==> src/rtl/guitar_pkg.sv <==
// Shared note encodings, frequencies and period helpers used by the tone
// generator and the tone decoder so both sides agree on every period.
package guitar_pkg;

  localparam int unsigned CLK_HZ    = 25_000_000;
  localparam int unsigned NUM_NOTES = 7;

  typedef enum logic [2:0] {
    NOTE_A = 3'd0,
    NOTE_B = 3'd1,
    NOTE_C = 3'd2,
    NOTE_D = 3'd3,
    NOTE_E = 3'd4,
    NOTE_F = 3'd5,
    NOTE_G = 3'd6
  } note_e;

  typedef enum logic {
    DEC_SILENT,
    DEC_MEASURE
  } dec_state_e;

  localparam int unsigned FREQ_A = 220;
  localparam int unsigned FREQ_B = 247;
  localparam int unsigned FREQ_C = 261;
  localparam int unsigned FREQ_D = 294;
  localparam int unsigned FREQ_E = 330;
  localparam int unsigned FREQ_F = 349;
  localparam int unsigned FREQ_G = 392;

  function automatic int unsigned note_freq(input int unsigned idx);
    case (idx)
      0:       return FREQ_A;
      1:       return FREQ_B;
      2:       return FREQ_C;
      3:       return FREQ_D;
      4:       return FREQ_E;
      5:       return FREQ_F;
      6:       return FREQ_G;
      default: return FREQ_A;
    endcase
  endfunction

  // Matches the generator's toggle scheme: even period, half rounded up by one.
  function automatic int unsigned nominal_period(input int unsigned clk_hz,
                                                 input int unsigned freq);
    return 2 * ((clk_hz / freq) / 2 + 1);
  endfunction

endpackage

==> src/rtl/edge_sync.sv <==
// Two-flop synchronizer for an asynchronous line followed by a one-cycle
// rising-edge detector.
module edge_sync (
  input  logic clk,
  input  logic rst_n,
  input  logic d_i,
  output logic rise_o
);

  logic meta_q;
  logic sync_q;
  logic prev_q;

  always_ff @(posedge clk) begin
    if (!rst_n) begin
      meta_q <= 1'b0;
      sync_q <= 1'b0;
      prev_q <= 1'b0;
    end else begin
      meta_q <= d_i;
      sync_q <= meta_q;
      prev_q <= sync_q;
    end
  end

  assign rise_o = sync_q & ~prev_q;

endmodule

==> src/rtl/tone_decoder.sv <==
// Decodes which note (A..G) a square-wave line carries by timing rising edges
// and locking after LOCK_COUNT consecutive periods matching one nominal period.
module tone_decoder #(
  parameter int unsigned CLK_HZ     = guitar_pkg::CLK_HZ,
  parameter int unsigned CNT_W      = 20,
  parameter int unsigned TOL        = 1024,
  parameter int unsigned LOCK_COUNT = 3,
  parameter int unsigned TIMEOUT    = 262144
) (
  input  logic       clk,
  input  logic       rst_n,
  input  logic       sound_in,
  output logic [2:0] note,
  output logic       note_valid,
  output logic       note_changed
);

  import guitar_pkg::*;

  localparam int unsigned MW = $clog2(LOCK_COUNT + 1);

  dec_state_e       state_q, state_d;
  logic [CNT_W-1:0] cnt_q, cnt_d;
  logic [MW-1:0]    match_q, match_d;
  logic [2:0]       last_cand_q, last_cand_d;
  logic             last_ok_q, last_ok_d;
  logic [2:0]       note_q, note_d;
  logic             valid_q, valid_d;
  logic             changed_q, changed_d;

  logic             rise;
  logic [2:0]       cand;
  logic             cand_valid;
  logic [CNT_W-1:0] nom;
  logic [CNT_W-1:0] diff;

  edge_sync u_edge_sync (
    .clk   (clk),
    .rst_n (rst_n),
    .d_i   (sound_in),
    .rise_o(rise)
  );

  // Windows are disjoint for a legal TOL, so first-hit priority only matters
  // for misconfigured parameters.
  always_comb begin
    cand       = NOTE_A;
    cand_valid = 1'b0;
    nom        = '0;
    diff       = '0;
    for (int unsigned i = 0; i < NUM_NOTES; i++) begin
      nom  = CNT_W'(nominal_period(CLK_HZ, note_freq(i)));
      diff = (cnt_q >= nom) ? (cnt_q - nom) : (nom - cnt_q);
      if (!cand_valid && (diff <= CNT_W'(TOL))) begin
        cand_valid = 1'b1;
        cand       = 3'(i);
      end
    end
  end

  always_comb begin
    state_d     = state_q;
    cnt_d       = cnt_q;
    match_d     = match_q;
    last_cand_d = last_cand_q;
    last_ok_d   = last_ok_q;
    note_d      = note_q;
    valid_d     = valid_q;
    changed_d   = 1'b0;
    case (state_q)
      DEC_SILENT: begin
        cnt_d = '0;
        if (rise) begin
          cnt_d   = CNT_W'(1);
          state_d = DEC_MEASURE;
        end
      end
      DEC_MEASURE: begin
        // Timeout takes precedence over a coincident rise, which is dropped.
        if (cnt_q == CNT_W'(TIMEOUT)) begin
          state_d   = DEC_SILENT;
          cnt_d     = '0;
          valid_d   = 1'b0;
          match_d   = '0;
          last_ok_d = 1'b0;
        end else if (rise) begin
          cnt_d = CNT_W'(1);
          if (!cand_valid) begin
            match_d = '0;
          end else if (last_ok_q && (cand == last_cand_q)) begin
            match_d = (match_q == MW'(LOCK_COUNT)) ? match_q : match_q + MW'(1);
          end else begin
            match_d = MW'(1);
          end
          last_cand_d = cand;
          last_ok_d   = cand_valid;
          if (cand_valid && (match_d == MW'(LOCK_COUNT)) &&
              (!valid_q || (note_q != cand))) begin
            note_d    = cand;
            valid_d   = 1'b1;
            changed_d = 1'b1;
          end
        end else begin
          cnt_d = cnt_q + CNT_W'(1);
        end
      end
      default: state_d = DEC_SILENT;
    endcase
  end

  always_ff @(posedge clk) begin
    if (!rst_n) begin
      state_q     <= DEC_SILENT;
      cnt_q       <= '0;
      match_q     <= '0;
      last_cand_q <= '0;
      last_ok_q   <= 1'b0;
      note_q      <= '0;
      valid_q     <= 1'b0;
      changed_q   <= 1'b0;
    end else begin
      state_q     <= state_d;
      cnt_q       <= cnt_d;
      match_q     <= match_d;
      last_cand_q <= last_cand_d;
      last_ok_q   <= last_ok_d;
      note_q      <= note_d;
      valid_q     <= valid_d;
      changed_q   <= changed_d;
    end
  end

  assign note         = note_q;
  assign note_valid   = valid_q;
  assign note_changed = changed_q;

endmodule

==> config.mk <==
export PLATFORM = ihp-sg13g2
export DESIGN_NAME = tone_decoder
export DESIGN_NICKNAME = d
export VERILOG_FILES = /design/src/rtl/guitar_pkg.sv /design/src/rtl/edge_sync.sv /design/src/rtl/tone_decoder.sv
export SDC_FILE = /design/constraint.sdc
export NUM_CORES = 1
export LEC_CHECK = 0
export ABC_AREA = 1
export ABC_CLOCK_PERIOD_IN_PS = 5500
export BUFFER_PORTS_ARGS = -buffer_cell sg13g2_buf_2
export CAP_MARGIN = 20
export CORE_MARGIN = 20
export CORE_UTILIZATION = 30
export DETAILED_ROUTE_END_ITERATION = 10
export SETUP_SLACK_MARGIN = 0.4
export SLEW_MARGIN = 5
export SYNTH_ARGS = -nofsm -noshare
export SYNTH_HDL_FRONTEND = slang
export SYNTH_HIERARCHICAL = 1
export SYNTH_SLANG_ARGS = --single-unit
==> constraint.sdc <==
create_clock -name clk -period 5.5 [get_ports clk]
set_input_delay 1.1 -clock clk [delete_from_list [all_inputs] [get_ports clk]]
set_output_delay 1.1 -clock clk [all_outputs]
set_load 0.05 [all_outputs]
After elaboration in Yosys (flattened, before gate mapping)
Cells that the tools add are included.

Register bits: 35. Bits of input ports: 3. Output and inout bits: 5. Logic and storage cells: 117.

Add/sub/neg operators: 16. Order comparisons: 14. Equal/unequal tests: 5. Mux-type cells: 41. Bitwise gates (word level): 6. Reduce and logical (&&, ||, !) cells: 24.

Operators by type and width (number): 20-bit 2-to-1 mux (9); 20-bit by 11-bit less-or-equal comparator with 1-bit output, second input constant (7); 20-bit by 17-bit >= comparator with 1-bit output, second input constant (6); 17-bit by 20-bit subtractor with 20-bit output, first input constant (6); 20-bit by 17-bit subtractor with 20-bit output, second input constant (6); 20-bit one-hot mux with 2 select lines (1); 20-bit by 1-bit adder with 20-bit output, second input constant (1); 20-bit by 19-bit equality test with 1-bit output, second input constant (1); 20-bit by 16-bit >= comparator with 1-bit output, second input constant (1); 16-bit by 20-bit subtractor with 20-bit output, first input constant (1); 20-bit by 16-bit subtractor with 20-bit output, second input constant (1); 1-bit 2-to-1 mux (17); 2-bit 2-to-1 mux (8); 3-bit 2-to-1 mux (5); 1-bit logical AND (9); 1-bit logical NOT (7); 3-bit AND reduction (2); 1-bit inverter (5); 2-bit equality test, second input constant (2); 4-bit AND reduction (1); 2-bit nonzero test (2); 4-bit OR reduction (1); 3-bit equality test (1); 3-bit inequality test (1); 5 further kinds (5).

Longest topological paths before layout
Gate-level depths: netlist of the first run.

Depth in word-level cells: 35. Gate-level depth with buffers: 28. Gate-level depth less buffers: 26.

Cells and area by module
Netlist of the first run, hierarchy kept.

By module, submodules not included: tone_decoder (instances 1, cells an instance 883, area an instance 8681.8 µm²); edge_sync (instances 1, cells an instance 12, area an instance 225.0 µm²).

Worst setup path after synthesis of the first run
No wires, ideal clock.

Kind: reg2reg. Start: register cnt_q[10]. End: register note_q[1], in the netlist note[1]. Data arrival time: 1774 ps. Data required time: 5379 ps. Path slack: 3606 ps. Stages on the path, launching flop included: 23. Clock period less this slack: 1894 ps. Cell sequence: dfrbpq_1 > buf_8 > nand2_2 > nor2_2 > nand2_2 > nor2_1 > nand2_2 > nand2_2 > nand2_2 > nand2_2 > nand2_1 > a21oi_1 > nand2_1 > nor2_2 > nand2_2 > nor2b_2 > nand2_2 > nand2b_1 > nor3_2 > nand2_2 > nor2_2 > nor2_1 > nor2_1.

Longest elaborated chain between the ends: 33.

RTL lines: start, declared (line tone_decoder.sv:23) `logic [CNT_W-1:0] cnt_q, cnt_d;`; start signal, assigned (line tone_decoder.sv:123) `cnt_q <= cnt_d;`; 17-bit by 20-bit subtractor with 20-bit output (tied with other cells) (line tone_decoder.sv:53) `diff = (cnt_q >= nom) ? (cnt_q - nom) : (nom - cnt_q);`; 20-bit 2-to-1 mux (line tone_decoder.sv:53); 20-bit by 11-bit less-or-equal comparator with 1-bit output (line tone_decoder.sv:54) `if (!cand_valid && (diff <= CNT_W'(TOL))) begin`; 1-bit 2-to-1 mux (line tone_decoder.sv:54); 1-bit logical NOT (line tone_decoder.sv:54); 1-bit logical AND (line tone_decoder.sv:54); 1-bit 2-to-1 mux (line tone_decoder.sv:54); 1-bit logical NOT (line tone_decoder.sv:54); [16 not listed]; 2-bit 2-to-1 mux (line tone_decoder.sv:90) `end else if (last_ok_q && (cand == last_cand_q)) begin`; 2-bit 2-to-1 mux (line tone_decoder.sv:88) `if (!cand_valid) begin`; 2-bit 2-to-1 mux (line tone_decoder.sv:86) `end else if (rise) begin`; 2-bit 2-to-1 mux (line tone_decoder.sv:80) `if (cnt_q == CNT_W'(TIMEOUT)) begin`; 2-bit 2-to-1 mux (line tone_decoder.sv:70) `case (state_q)`; 2-bit equality test (line tone_decoder.sv:97) `if (cand_valid && (match_d == MW'(LOCK_COUNT)) &&`; 1-bit logical AND (2 in a row) (line tone_decoder.sv:97); 4-bit AND reduction (no line); end signal, assigned (line tone_decoder.sv:127) `note_q <= note_d;`; end, declared (line tone_decoder.sv:27) `logic [2:0] note_q, note_d;`.

Several ways; a longest one is shown, not always the timed one. The select of a mux whose other input is x is not followed. A chain may end at the register's enable or synchronous reset.

Worst setup path in the final report of the first run
Start: register cnt_q[13]. End: register note_q[0], in the netlist note[0].

The elaborated chain is that of the path after synthesis.

==> results of run 1 <==
layout by cell type (no fill, tap or decap):
cell / n
nand2_1: 251
nor2_1: 127
inv_1: 88
nand3_1: 75
a21oi_1: 71
nand2_2: 37
dfrbpq_1: 35
tiehi: 35
o21ai_1: 32
nor3_1: 31
buf_1: 31
nor2b_1: 20
nor2_2: 17
inv_2: 15
nand2b_1: 15
xnor2_1: 15
nand4_1: 10
buf_8: 9
buf_2: 7
nor4_1: 6
nor2b_2: 3
a21o_1: 3
nor3_2: 2
and2_1: 2
a22oi_1: 2
nand3b_1: 2
or2_1: 1
nand2b_2: 1
a21oi_2: 1
critical path, stage by stage, from the launching register on:
cell and delay, ps:
dfrbpq_1 210, buf_1 190, buf_1 220, nand2_1 200, nor2_1 260, a21oi_1 140, nand2_2 80, nand2_2 90
nand2_2 100, nand2_1 80, nand3_1 60, nand2_1 80, a21oi_1 90, nor2_2 70, nor2_2 100, nor2_1 50
nor2_1 90, nand2_2 80, nor3_2 80, nand2_2 80, nor2_2 90, inv_2 40, a21oi_1 80
final cells by class:
class                           instances  share of cell area [%]
Sequential cell                        35                    18.6
Multi-Input combinational cell        724                    66.8
Clock inverter                          5                   0.296
Clock buffer                            9                    2.31
Tie cell                               35                    2.76
Inverter                               98                    6.09
Timing Repair Buffer                   38                    3.13
metrics by stage:
stage	setup slack [ps]	utilization (%)	hold slack, ps
after floorplan	3610	-	240
after global placement	2890	31.4	241
after detailed placement	2900	31.4	244
after CTS	2890	32.2	257
after global routing	2550	32.2	267
final	2810	32.2	254
worst max-delay path by stage:
stage	cells past startpoint	slack (ps)	startpoint	to
3_3_place_gp	22	2890	cnt_q[13]$_SDFF_PP0_	note[1]$_SDFFE_PN0P_
5_1_grt	22	2550	cnt_q[13]$_SDFF_PP0_	note[0]$_SDFFE_PN0P_
3_5_place_dp	22	2900	cnt_q[13]$_SDFF_PP0_	note[0]$_SDFFE_PN0P_
2_1_floorplan	22	3610	cnt_q[10]$_SDFF_PP0_	note[1]$_SDFFE_PN0P_
4_1_cts	22	2890	cnt_q[13]$_SDFF_PP0_	note[0]$_SDFFE_PN0P_
6_report	22	2810	cnt_q[13]$_SDFF_PP0_	note[0]$_SDFFE_PN0P_
layer usage:
metal   up-vias  GRT usage [%]  wire (µm)
Metal1     2917              -          -
Metal2     2656           16.4       9940
Metal3      308           10.7      10000
Metal4       13          0.177       2190
Metal5        -              0        109
power by group:
part           total (mW)  switching (mW)  internal, mW
logic              0.0110         0.00815       0.00274
registers           0.348         0.00123         0.347
clock network       0.200          0.0764         0.123
total               0.559          0.0858         0.472
Yosys cell counts, types with 8 or more instances:
master    instances  share of area (%)
nand3_1          75                7.6
nand2_1         251                 20
nand2b_1         15                1.5
buf_2            10                1.0
dfrbpq_1         35                 19
inv_2            15                1.2
o21ai_1          32                3.3
buf_1            10               0.81
buf_4             8                1.3
buf_8             8                2.1
inv_1            83                5.1
nor2_1          127                 10
nor2b_1          20                2.0
a21oi_1          71                7.2
nand2_2          37                4.5
xnor2_1          15                2.4
nor3_1           31                3.2
nand4_1          10                1.2
nor2_2           17                2.1
sequential cells by signal, summed over array words and instances, names as in the netlist:
register and cells:
u_edge_sync/sync_q 1, cnt_q 20, match_q 2, u_edge_sync/meta_q 1
last_ok_q 1, note_valid 1, u_edge_sync/prev_q 1, note_changed 1
note 3, state_q 1, last_cand_q 3
cell families (layout without fill, tap and decap cells):
logic type | Yosys count | count (layout) | share of synthesized area (%)
DFF | 35 | 35 | 19.3
other | 2 | 35 | 0.163
xor gates and xnor gates | 15 | 15 | 2.44
buffers and inverters | 134 | 150 | 11.6
and+or+nand+nor | 600 | 600 | 55.3
AOI/OAI and AO/OA | 109 | 109 | 11.3
==> impl_results.md, run 1 <==
* Worst EP required at approximately 5600 ps
* Setup Fix Bufs, Post-CTS at 0
* Max_cap viols at 0
* FP Rows at 44
* Synthesized area at between 8000 and 9000 µm²
* Via/cell ratio at around 6.2
* Global-route wire length before repair at 34900 µm
* GRT overflow at 0
* Post_cts resized at 0
* Fin. max-slew vios at 0
* Initial antenna violation count at 0
* Highest clock rate at roughly 0.37 GHz
* Final WL at ~22000 µm
* Num tapcells at 0
* Detailed Routing Iterations Pass 1 at 5
* Pwr dens at about 61 nW/µm²
* FF+latch count, synth at 35
* Post-synthesis sequential area ratio at between 10% and 20%
* Slew HR at between 80 and 90%
* WHS Endpoint: u_edge_sync/sync_q$_SDFF_PN0_
* Register area at 1710 µm²
* Clock root cell: buf_8
* Detail Route Antenna Nets at 0
* R2R depth at 22
* DRT iter0 DRCs at approximately 480
* Fill cells at 2020
* Dpl cells at 930
* Number of global-route vias before repair at 5454
* Multi-input gate area at about 6100 µm²
* Gr usage total at 6.67%
* Top_reg_cell synth: dfrbpq_1
* Clock tree sinks at 35
* R2R setup slack at between 2000 and 3000 ps
* CTS Buf Count at 9
* Period utilization at roughly 49%
* CTS tree: done
* Gate Count Post-Synth at just under 900
* CP Data Arrival Time at 2730 ps
* Clock skew at between 3 and 4 ps
* Post-CTS Hold Fix Bufs at 0
* Final setup viols at 0
* Syn_area_per_cell at 9.95 µm²
* Layout area overhead at 3.36%
* Io pins at 8
* Non-Filler Instances at 944
* Worst reg2reg endpoint: note[0]$_SDFFE_PN0P_
* Worst vdd ir at 2.22 mV
* Hold crit path type: flip-flop to flip-flop
* Post-route cell area at between 9000 and 10000 µm²
* Std-Cell Core Area at between 20000 and 30000 µm²
* Hold Path Origin: u_edge_sync/meta_q$_SDFF_PN0_
* Fraction of layout cells with a size suffix above 1 at ~10%
* Static leakage at ~1200 nW
* Clk slew on worst S/H paths at 30 ps
* Cell depth of the worst hold path at 2
* Synth cell types at 30
* Antenna fix cells at 0
* Worst skew pair latency at 170 ps
* Port-buffer cells at 7
* Outcome: completed
* Placed Area at 8970 µm²
* GPL Wtd Cong at around 0.55
* Worst R2R Start: cnt_q[13]$_SDFF_PP0_
* DRC at 0
* Detailed-route via count at 5894
* Crit end category: flip-flop
* Pins over their fanout limit at 0
* Dpl hpwl at 18500 µm
* Initial core utilization at 31.2%
* CP max FO at 8
* Final hold vios at 0
* CTS H-tree depth at 3
* Yosys Warn Count at 4
* Least-Margin Pin Slew at just under 400 ps
* Largest net degree at the start of global routing at 9
* Wirelength per Cell at around 24 µm
* Die Area at roughly 45000 µm²
* Startpoint Class: flip-flop
* Die H at 212 µm
* Fin nets at between 900 and 1000
* RSZ-0062 raised after global routing: false
* Setup TNS at 0 ps
* Min Tclk post-route at between 2000 and 3000 ps
* Power Total at 0.559 mW
* Crit Path Class: flip-flop to flip-flop
* Die W at ~210 µm
* Longest Clk Path Bufs at 2
(Power assumes the default switching activity.)
==> inputs of run 2 (changes only) <==
--- a/config.mk
+++ b/config.mk
@@ -6,7 +6,7 @@
 export NUM_CORES = 1
 export LEC_CHECK = 0
 export ABC_AREA = 1
-export ABC_CLOCK_PERIOD_IN_PS = 5500
+export ABC_CLOCK_PERIOD_IN_PS = 2300
 export BUFFER_PORTS_ARGS = -buffer_cell sg13g2_buf_2
 export CAP_MARGIN = 20
 export CORE_MARGIN = 20
==> constraint.sdc (replaced) <==
create_clock -name clk -period 2.3 [get_ports clk]
set_input_delay 0.46 -clock clk [delete_from_list [all_inputs] [get_ports clk]]
set_output_delay 0.46 -clock clk [all_outputs]
set_load 0.05 [all_outputs]
==> impl_results.md, run 2 (same netlist as run 1, synthesis figures left out) <==
* CP Data Arrival Time at 2250 ps (-480 ps)
* Dpl cells at 1014 (+9.0%)
* Fraction of layout cells with a size suffix above 1 at 20.7% (+11 points)
* Wirelength per Cell at 23.6 µm (about the same)
* Largest net degree at the start of global routing at 9 (unchanged)
* Initial core utilization at 31.2% (unchanged)
* Min Tclk post-route at 2190 ps (-492 ps)
* Io pins at 8 (unchanged)
* CP max FO at 6 (-2)
* GPL Wtd Cong at 0.554 (about the same)
* Logic pwr share at 2.4% (+0.4 points)
* Via/cell ratio at 5.98 (-4.2%)
* Critical-path cell list: nand2_2 -> buf_8 -> nor2_2 -> nor2_2 -> o21ai_1 -> nand2_2 -> nand2_2 -> nand3_1 -> a21oi_1 -> nand2_2 -> nand2_2 -> nand2_2 -> nor2b_2 -> nand2_2 -> nand2b_1 -> nor3_2 -> nand2_2 -> nor2_2 -> inv_2 -> a21oi_1
* Setup ws final at 106 ps (-2710 ps)
* Critical path's top delay family: simple AND/OR/NAND/NOR gates
* CTS H-tree depth at 3 (unchanged)
* Most common cell after layout, fill and taps aside: nand2_1
* Outcome: completed
* Detailed-route via count at 6472 (+9.8%)
* Net Sw Power at 0.225 mW (+160%)
* CTS tree: done
* WL Metal3 at 11000 µm (+9.5%)
* Max_cap viols at 0 (unchanged)
* WL Metal2 at 11600 µm (+17%)
* Dpl hpwl at 20200 µm (+9.4%)
* Layout area overhead at 21.8%
* Switching Fraction at 16.5% (+1.2 points)
* Final WL at 25500 µm (+15%)
* Slew HR at 89.0% (+4.8 points)
* CP peak stage delay at 220 ps (-40 ps)
* Worst hold margin at 254 ps (-0.111 ps)
* Worst setup endpoint: note[2]$_SDFFE_PN0P_
* Metal4 WL at 2860 µm (+30%)
* Global-route wire length before repair at 38500 µm (+10%)
* Period utilization at 95.4% (+47 points)
* Die H at 212 µm (unchanged)
* Number of global-route vias before repair at 5991 (+9.8%)
* Detail Route Antenna Nets at 0 (unchanged)
* RSZ-0062 raised after global routing: true
* Final hold vios at 0 (unchanged)
* Final setup viols at 0 (unchanged)
* Worst skew pair latency at 180 ps (about the same)
* Die Area at 45100 µm² (unchanged)
* Highest clock rate at 0.456 GHz (+22%)
* Worst reg2reg endpoint: note[2]$_SDFFE_PN0P_
* Sequential power share at 61.3% (-0.9 points)
* R2R setup slack at 110 ps (-2710 ps)
* Worst path most repeated cell: nand2_2
* Static leakage at 1140 nW (-6.7%)
* Worst vdd ir at 5.58 mV (+150%)
* Crit path depth at 20 (-9.1%)
* DRC at 0 (unchanged)
* Pwr dens at 125 nW/µm² (+110%)
* Non-Filler Instances at 1082 (+15%)
* Clock root cell: buf_8
* Port-buffer cells at 7 (unchanged)
* Initial antenna violation count at 0 (unchanged)
* Register area at 1740 µm² (+1.4%)
* Clock skew at 5.16 ps (+1.69 ps)
* Multi-input gate area at 6470 µm² (+5.2%)
* Detailed Routing Iterations Pass 1 at 4 (-1)
* Post-route cell area at 10800 µm² (+18%)
* Hold crit path type: flip-flop to flip-flop
* Fin. max-slew vios at 0 (unchanged)
* Antenna fix cells at 0 (unchanged)
* GRT overflow at 0 (unchanged)
* Clk slew on worst S/H paths at 30 ps (about the same)
* Most frequent cells in the layout: nand2_1 (217), buf_1 (134), nor2_1 (106)
* Worst R2R Start: cnt_q[10]$_SDFF_PP0_
* Slowest CP cell: dfrbpq_2
* R2R depth at 20 (-9.1%)
* Longest Clk Path Bufs at 2 (unchanged)
* Fill cells at 1957 (-3.1%)
* CTS Buf Count at 9 (unchanged)
* Top reg by flops: cnt_q
* Std-Cell Core Area at 28600 µm² (unchanged)
* Crit path buffers/inverters at 2 (-1)
* Internal at 1.13 mW (+140%)
* FP Rows at 44 (unchanged)
* Max reg flops at 20 (unchanged)
* Clock power frac at 36.3% (+0.5 points)
* CP startpoint: cnt_q[10]$_SDFF_PP0_
* Clock tree sinks at 35 (unchanged)
* DRT iter0 DRCs at 565 (+17%)
* Crit end category: flip-flop
* Pins over their fanout limit at 0 (unchanged)
* Die W at 212 µm (unchanged)
* Place WS at -37.0 ps (-2940 ps)
* Worst EP required at 2350 ps (-3200 ps)
* Num tapcells at 0 (unchanged)
* Fin nets at 1082 (+15%)
* Gr usage total at 7.40% (+0.74 points)
* Crit Path Class: flip-flop to flip-flop
* Least-Margin Pin Slew at 276 ps (-121 ps)
* Placed Area at 9640 µm² (+7.5%)
* Startpoint Class: flip-flop
## run 2: power by group through the flow
stage                     clock network [mW]  registers, mW  logic (mW)
after global placement                     0          0.839      0.0288
after detailed placement                   0          0.840      0.0286
after floorplan                            0          0.838      0.0207
final                                  0.494          0.833      0.0326
after global routing                   0.536          0.833      0.0369
after CTS                              0.511          0.832      0.0301
## run 2: worst register-to-register path, stage delays in order (launching register included)
cell and delay (ps):
dfrbpq_2 220, nand2_2 110, buf_8 100, nor2_2 100, nor2_2 50, o21ai_1 170
nand2_2 120, nand2_2 90, nand3_1 80, a21oi_1 110, nand2_2 60, nand2_2 40
nand2_2 140, nor2b_2 150, nand2_2 40, nand2b_1 70, nor3_2 110, nand2_2 70
nor2_2 100, inv_2 50, a21oi_1 70
## run 2: what timing repair did
action / in CTS / in global routing
resized for setup: 73 / 56
pin swaps: 23 / 40
hold buffers: 0 / 0
endpoints found under the setup margin: 21 / 24
endpoints found under the hold margin: 0 / 0
setup buffers: 33 / 21
## run 2: cell type report
type | instances | area share, %
multi-input cells | 724 | 59.6
repair buffers | 176 | 14.4
clock inverters | 5 | 0.251
clock buffers | 9 | 1.96
flip-flops and latches | 35 | 16.0
inverters | 98 | 5.39
tie cells | 35 | 2.34
## run 2: worst min-delay path by stage
| stage | start | endpoint | slack (ps) | cells after the start |
|---|---|---|---|---|
| 4_1_cts | u_edge_sync/meta_q$_SDFF_PN0_ | u_edge_sync/sync_q$_SDFF_PN0_ | 260 | 2 |
| 5_1_grt | u_edge_sync/meta_q$_SDFF_PN0_ | u_edge_sync/sync_q$_SDFF_PN0_ | 270 | 2 |
| 3_5_place_dp | u_edge_sync/meta_q$_SDFF_PN0_ | u_edge_sync/sync_q$_SDFF_PN0_ | 240 | 2 |
| 3_3_place_gp | u_edge_sync/meta_q$_SDFF_PN0_ | u_edge_sync/sync_q$_SDFF_PN0_ | 240 | 2 |
| 6_report | u_edge_sync/meta_q$_SDFF_PN0_ | u_edge_sync/sync_q$_SDFF_PN0_ | 250 | 2 |
| 2_1_floorplan | u_edge_sync/meta_q$_SDFF_PN0_ | u_edge_sync/sync_q$_SDFF_PN0_ | 240 | 2 |
## run 2: routing by layer
layer   part of all wire, %  track usage [%]
Metal4                   11            0.787
Metal2                   45             17.8
Metal3                   43             11.7
Metal5                 0.33                0
## run 2: through the flow
stage	setup TNS, ps	util (%)	power [mW]
after floorplan	0	-	0.859
after global placement	-51.9	33.7	0.868
after detailed placement	-145	33.7	0.868
after CTS	0	36.5	1.37
after global routing	-205	38.0	1.41
final	0	38.0	1.36
==> inputs of run 3 (changes only) <==
--- a/config.mk
+++ b/config.mk
@@ -12,7 +12,7 @@
 export CORE_MARGIN = 20
 export CORE_UTILIZATION = 30
 export DETAILED_ROUTE_END_ITERATION = 10
-export SETUP_SLACK_MARGIN = 0.4
+export MAX_ROUTING_LAYER = Metal4
 export SLEW_MARGIN = 5
 export SYNTH_ARGS = -nofsm -noshare
 export SYNTH_HDL_FRONTEND = slang
==> impl_results.md, run 3 (same netlist as run 1, synthesis figures left out) <==
* Post-route cell area at 10500 µm² (-3.2%)
* CTS Buf Count at 9 (unchanged)
* Top reg by flops: cnt_q
* Min Tclk post-route at 2260 ps (+64.6 ps)
* Final hold vios at 0 (unchanged)
* Largest net degree at the start of global routing at 9 (unchanged)
* Post-layout util at 36.7% (-1.2 points)
* CP Data Arrival Time at 2330 ps (+80 ps)
* Initial antenna violation count at 0 (unchanged)
* Slowest CP cell: dfrbpq_2
* Highest clock rate at 0.443 GHz (-2.9%)
* DRT iter0 DRCs at 575 (+1.8%)
* Outcome: completed
* Non-Filler Instances at 1056 (-2.4%)
* Clock tree sinks at 35 (unchanged)
* Worst vdd ir at 3.48 mV (-38%)
* Internal at 1.13 mW (-0.11%)
* Fin nets at 1056 (-2.4%)
* CTS tree: done
* Clk slew on worst S/H paths at 30 ps (about the same)
* Pwr dens at 129 nW/µm² (+3.3%)
* Io pins at 8 (unchanged)
* Most frequent cells in the layout: nand2_1 (220), buf_1 (118), nor2_1 (105)
* CP max FO at 7 (+1)
* Max reg flops at 20 (unchanged)
* Clock power frac at 36.4% (about the same)
* Gr usage total at 10.0% (+2.6 points)
* Std-Cell Core Area at 28600 µm² (unchanged)
* Critical-path cell list: nand2_2 -> buf_8 -> nor2_2 -> nor2_2 -> o21ai_1 -> nand2_2 -> nand2_2 -> nand3_1 -> a21oi_1 -> nand2_2 -> nand2_2 -> nand2_2 -> nor2b_2 -> buf_1 -> a21oi_1 -> nand3_1 -> nor2_2 -> nand3_1 -> nand2_1 -> nor2_1
* Hold crit path type: flip-flop to flip-flop
* Switching Fraction at 16.6% (+0.039 points)
* Initial core utilization at 31.2% (unchanged)
* Startpoint Class: flip-flop
* Slew HR at 77.7% (-11 points)
* Most common cell after layout, fill and taps aside: nand2_1
* Clock root cell: buf_8
* Worst EP required at 2370 ps (+20 ps)
* RSZ-0062 raised after global routing: true
* Period utilization at 98.2% (+2.8 points)
* Fin. max-slew vios at 0 (unchanged)
* Num tapcells at 0 (unchanged)
* Port-buffer cells at 7 (unchanged)
* Clock skew at 5.62 ps (+0.463 ps)
* Post-CTS Hold Fix Bufs at 0 (unchanged)
* Fraction of layout cells with a size suffix above 1 at 18.8% (-2.0 points)
* Die H at 212 µm (unchanged)
* Die Area at 45100 µm² (unchanged)
* Placed Area at 9640 µm² (unchanged)
* Number of global-route vias before repair at 5913 (-1.3%)
* Die W at 212 µm (unchanged)
* Via/cell ratio at 6.01 (+0.42%)
* Worst path most repeated cell: nand2_2
* Worst hold margin at 253 ps (-1.06 ps)
* Fill cells at 1978 (+1.1%)
* Worst skew pair latency at 180 ps (about the same)
* Detailed-route via count at 6343 (-2.0%)
* Dpl hpwl at 20200 µm (unchanged)
* Dpl cells at 1014 (unchanged)
* Critical path's top delay family: simple AND/OR/NAND/NOR gates
* DRC at 0 (unchanged)
* CP peak stage delay at 230 ps (about the same)
* Crit end category: flip-flop
* Max_cap viols at 0 (unchanged)
* Detailed Routing Iterations Pass 1 at 5 (+1)
* Crit path buffers/inverters at 2 (unchanged)
* Crit Path Class: flip-flop to flip-flop
* Least-Margin Pin Slew at 560 ps (+284 ps)
* Antenna fix cells at 0 (unchanged)
* GRT overflow at 0 (unchanged)
* Logic pwr share at 2.3% (about the same)
* Static leakage at 1160 nW (+1.2%)
* GPL Wtd Cong at 0.693 (+25%)
* Final setup viols at 0 (unchanged)
* Global-route wire length before repair at 37600 µm (-2.5%)
* Longest Clk Path Bufs at 2 (unchanged)
* FP Rows at 44 (unchanged)
* Detail Route Antenna Nets at 0 (unchanged)
* Final WL at 24900 µm (-2.4%)
* Layout area overhead at 17.9%
* Wirelength per Cell at 23.6 µm (about the same)
* Sequential power share at 61.3% (about the same)
* Pins over their fanout limit at 0 (unchanged)
* CTS H-tree depth at 3 (unchanged)
* Net Sw Power at 0.225 mW (+0.17%)
run 3: cell type report:
type,instances,area (µm²),share of cell area (%)
multi-input combinational,724,6410,61.0
sequential,35,1730,16.5
timing repair buffer,150,1280,12.2
inverter,98,581,5.53
tie,35,254,2.42
clock buffer,9,212,2.02
clock inverter,5,27.2,0.259
run 3: power groups by stage:
stage / Clock [mW] / Sequential, mW / Combinational [mW]
2_1_floorplan: 0 / 0.838 / 0.0207
3_3_place_gp: 0 / 0.839 / 0.0288
3_5_place_dp: 0 / 0.840 / 0.0286
4_1_cts: 0.511 / 0.832 / 0.0286
5_1_grt: 0.536 / 0.833 / 0.0348
6_report: 0.495 / 0.833 / 0.0306
run 3: through the flow:
step	setup TNS [ps]	worst slack, ps	total power [mW]
global placement	-51.9	-18.1	0.868
detailed placement	-145	-37.0	0.868
floorplan	0	406	0.859
CTS	0	12.6	1.37
global route	-262	-58.0	1.40
finish	0	41.1	1.36
run 3: layer usage:
| metal | global-route usage (%) | wire length, µm |
|---|---|---|
| Metal2 | 16.8 | 11300 |
| Metal3 | 11.8 | 11000 |
| Metal4 | 0.846 | 2600 |
| Metal5 | - | 0 |
run 3: final timing paths:
path	from	to	slack, ps	cells after the start
worst max-delay path	cnt_q[9]$_SDFF_PP0_	note[1]$_SDFFE_PN0P_	40	20
worst min-delay path	u_edge_sync/meta_q$_SDFF_PN0_	u_edge_sync/sync_q$_SDFF_PN0_	250	2
worst max register to register	cnt_q[9]$_SDFF_PP0_	note[1]$_SDFFE_PN0P_	40	20
worst min register to register	u_edge_sync/meta_q$_SDFF_PN0_	u_edge_sync/sync_q$_SDFF_PN0_	250	2
run 3: worst min-delay path: stages, from the launching register on:
cell and delay (ps):
dfrbpq_1 170, nand2_2 30, inv_2 20
run 3: what timing repair did:
| action | in CTS | in global routing |
|---|---|---|
| endpoints found under the setup margin | 5 | 8 |
| gates resized for setup | 2 | 102 |
| pin swaps | 1 | 22 |
| setup buffers | 4 | 24 |
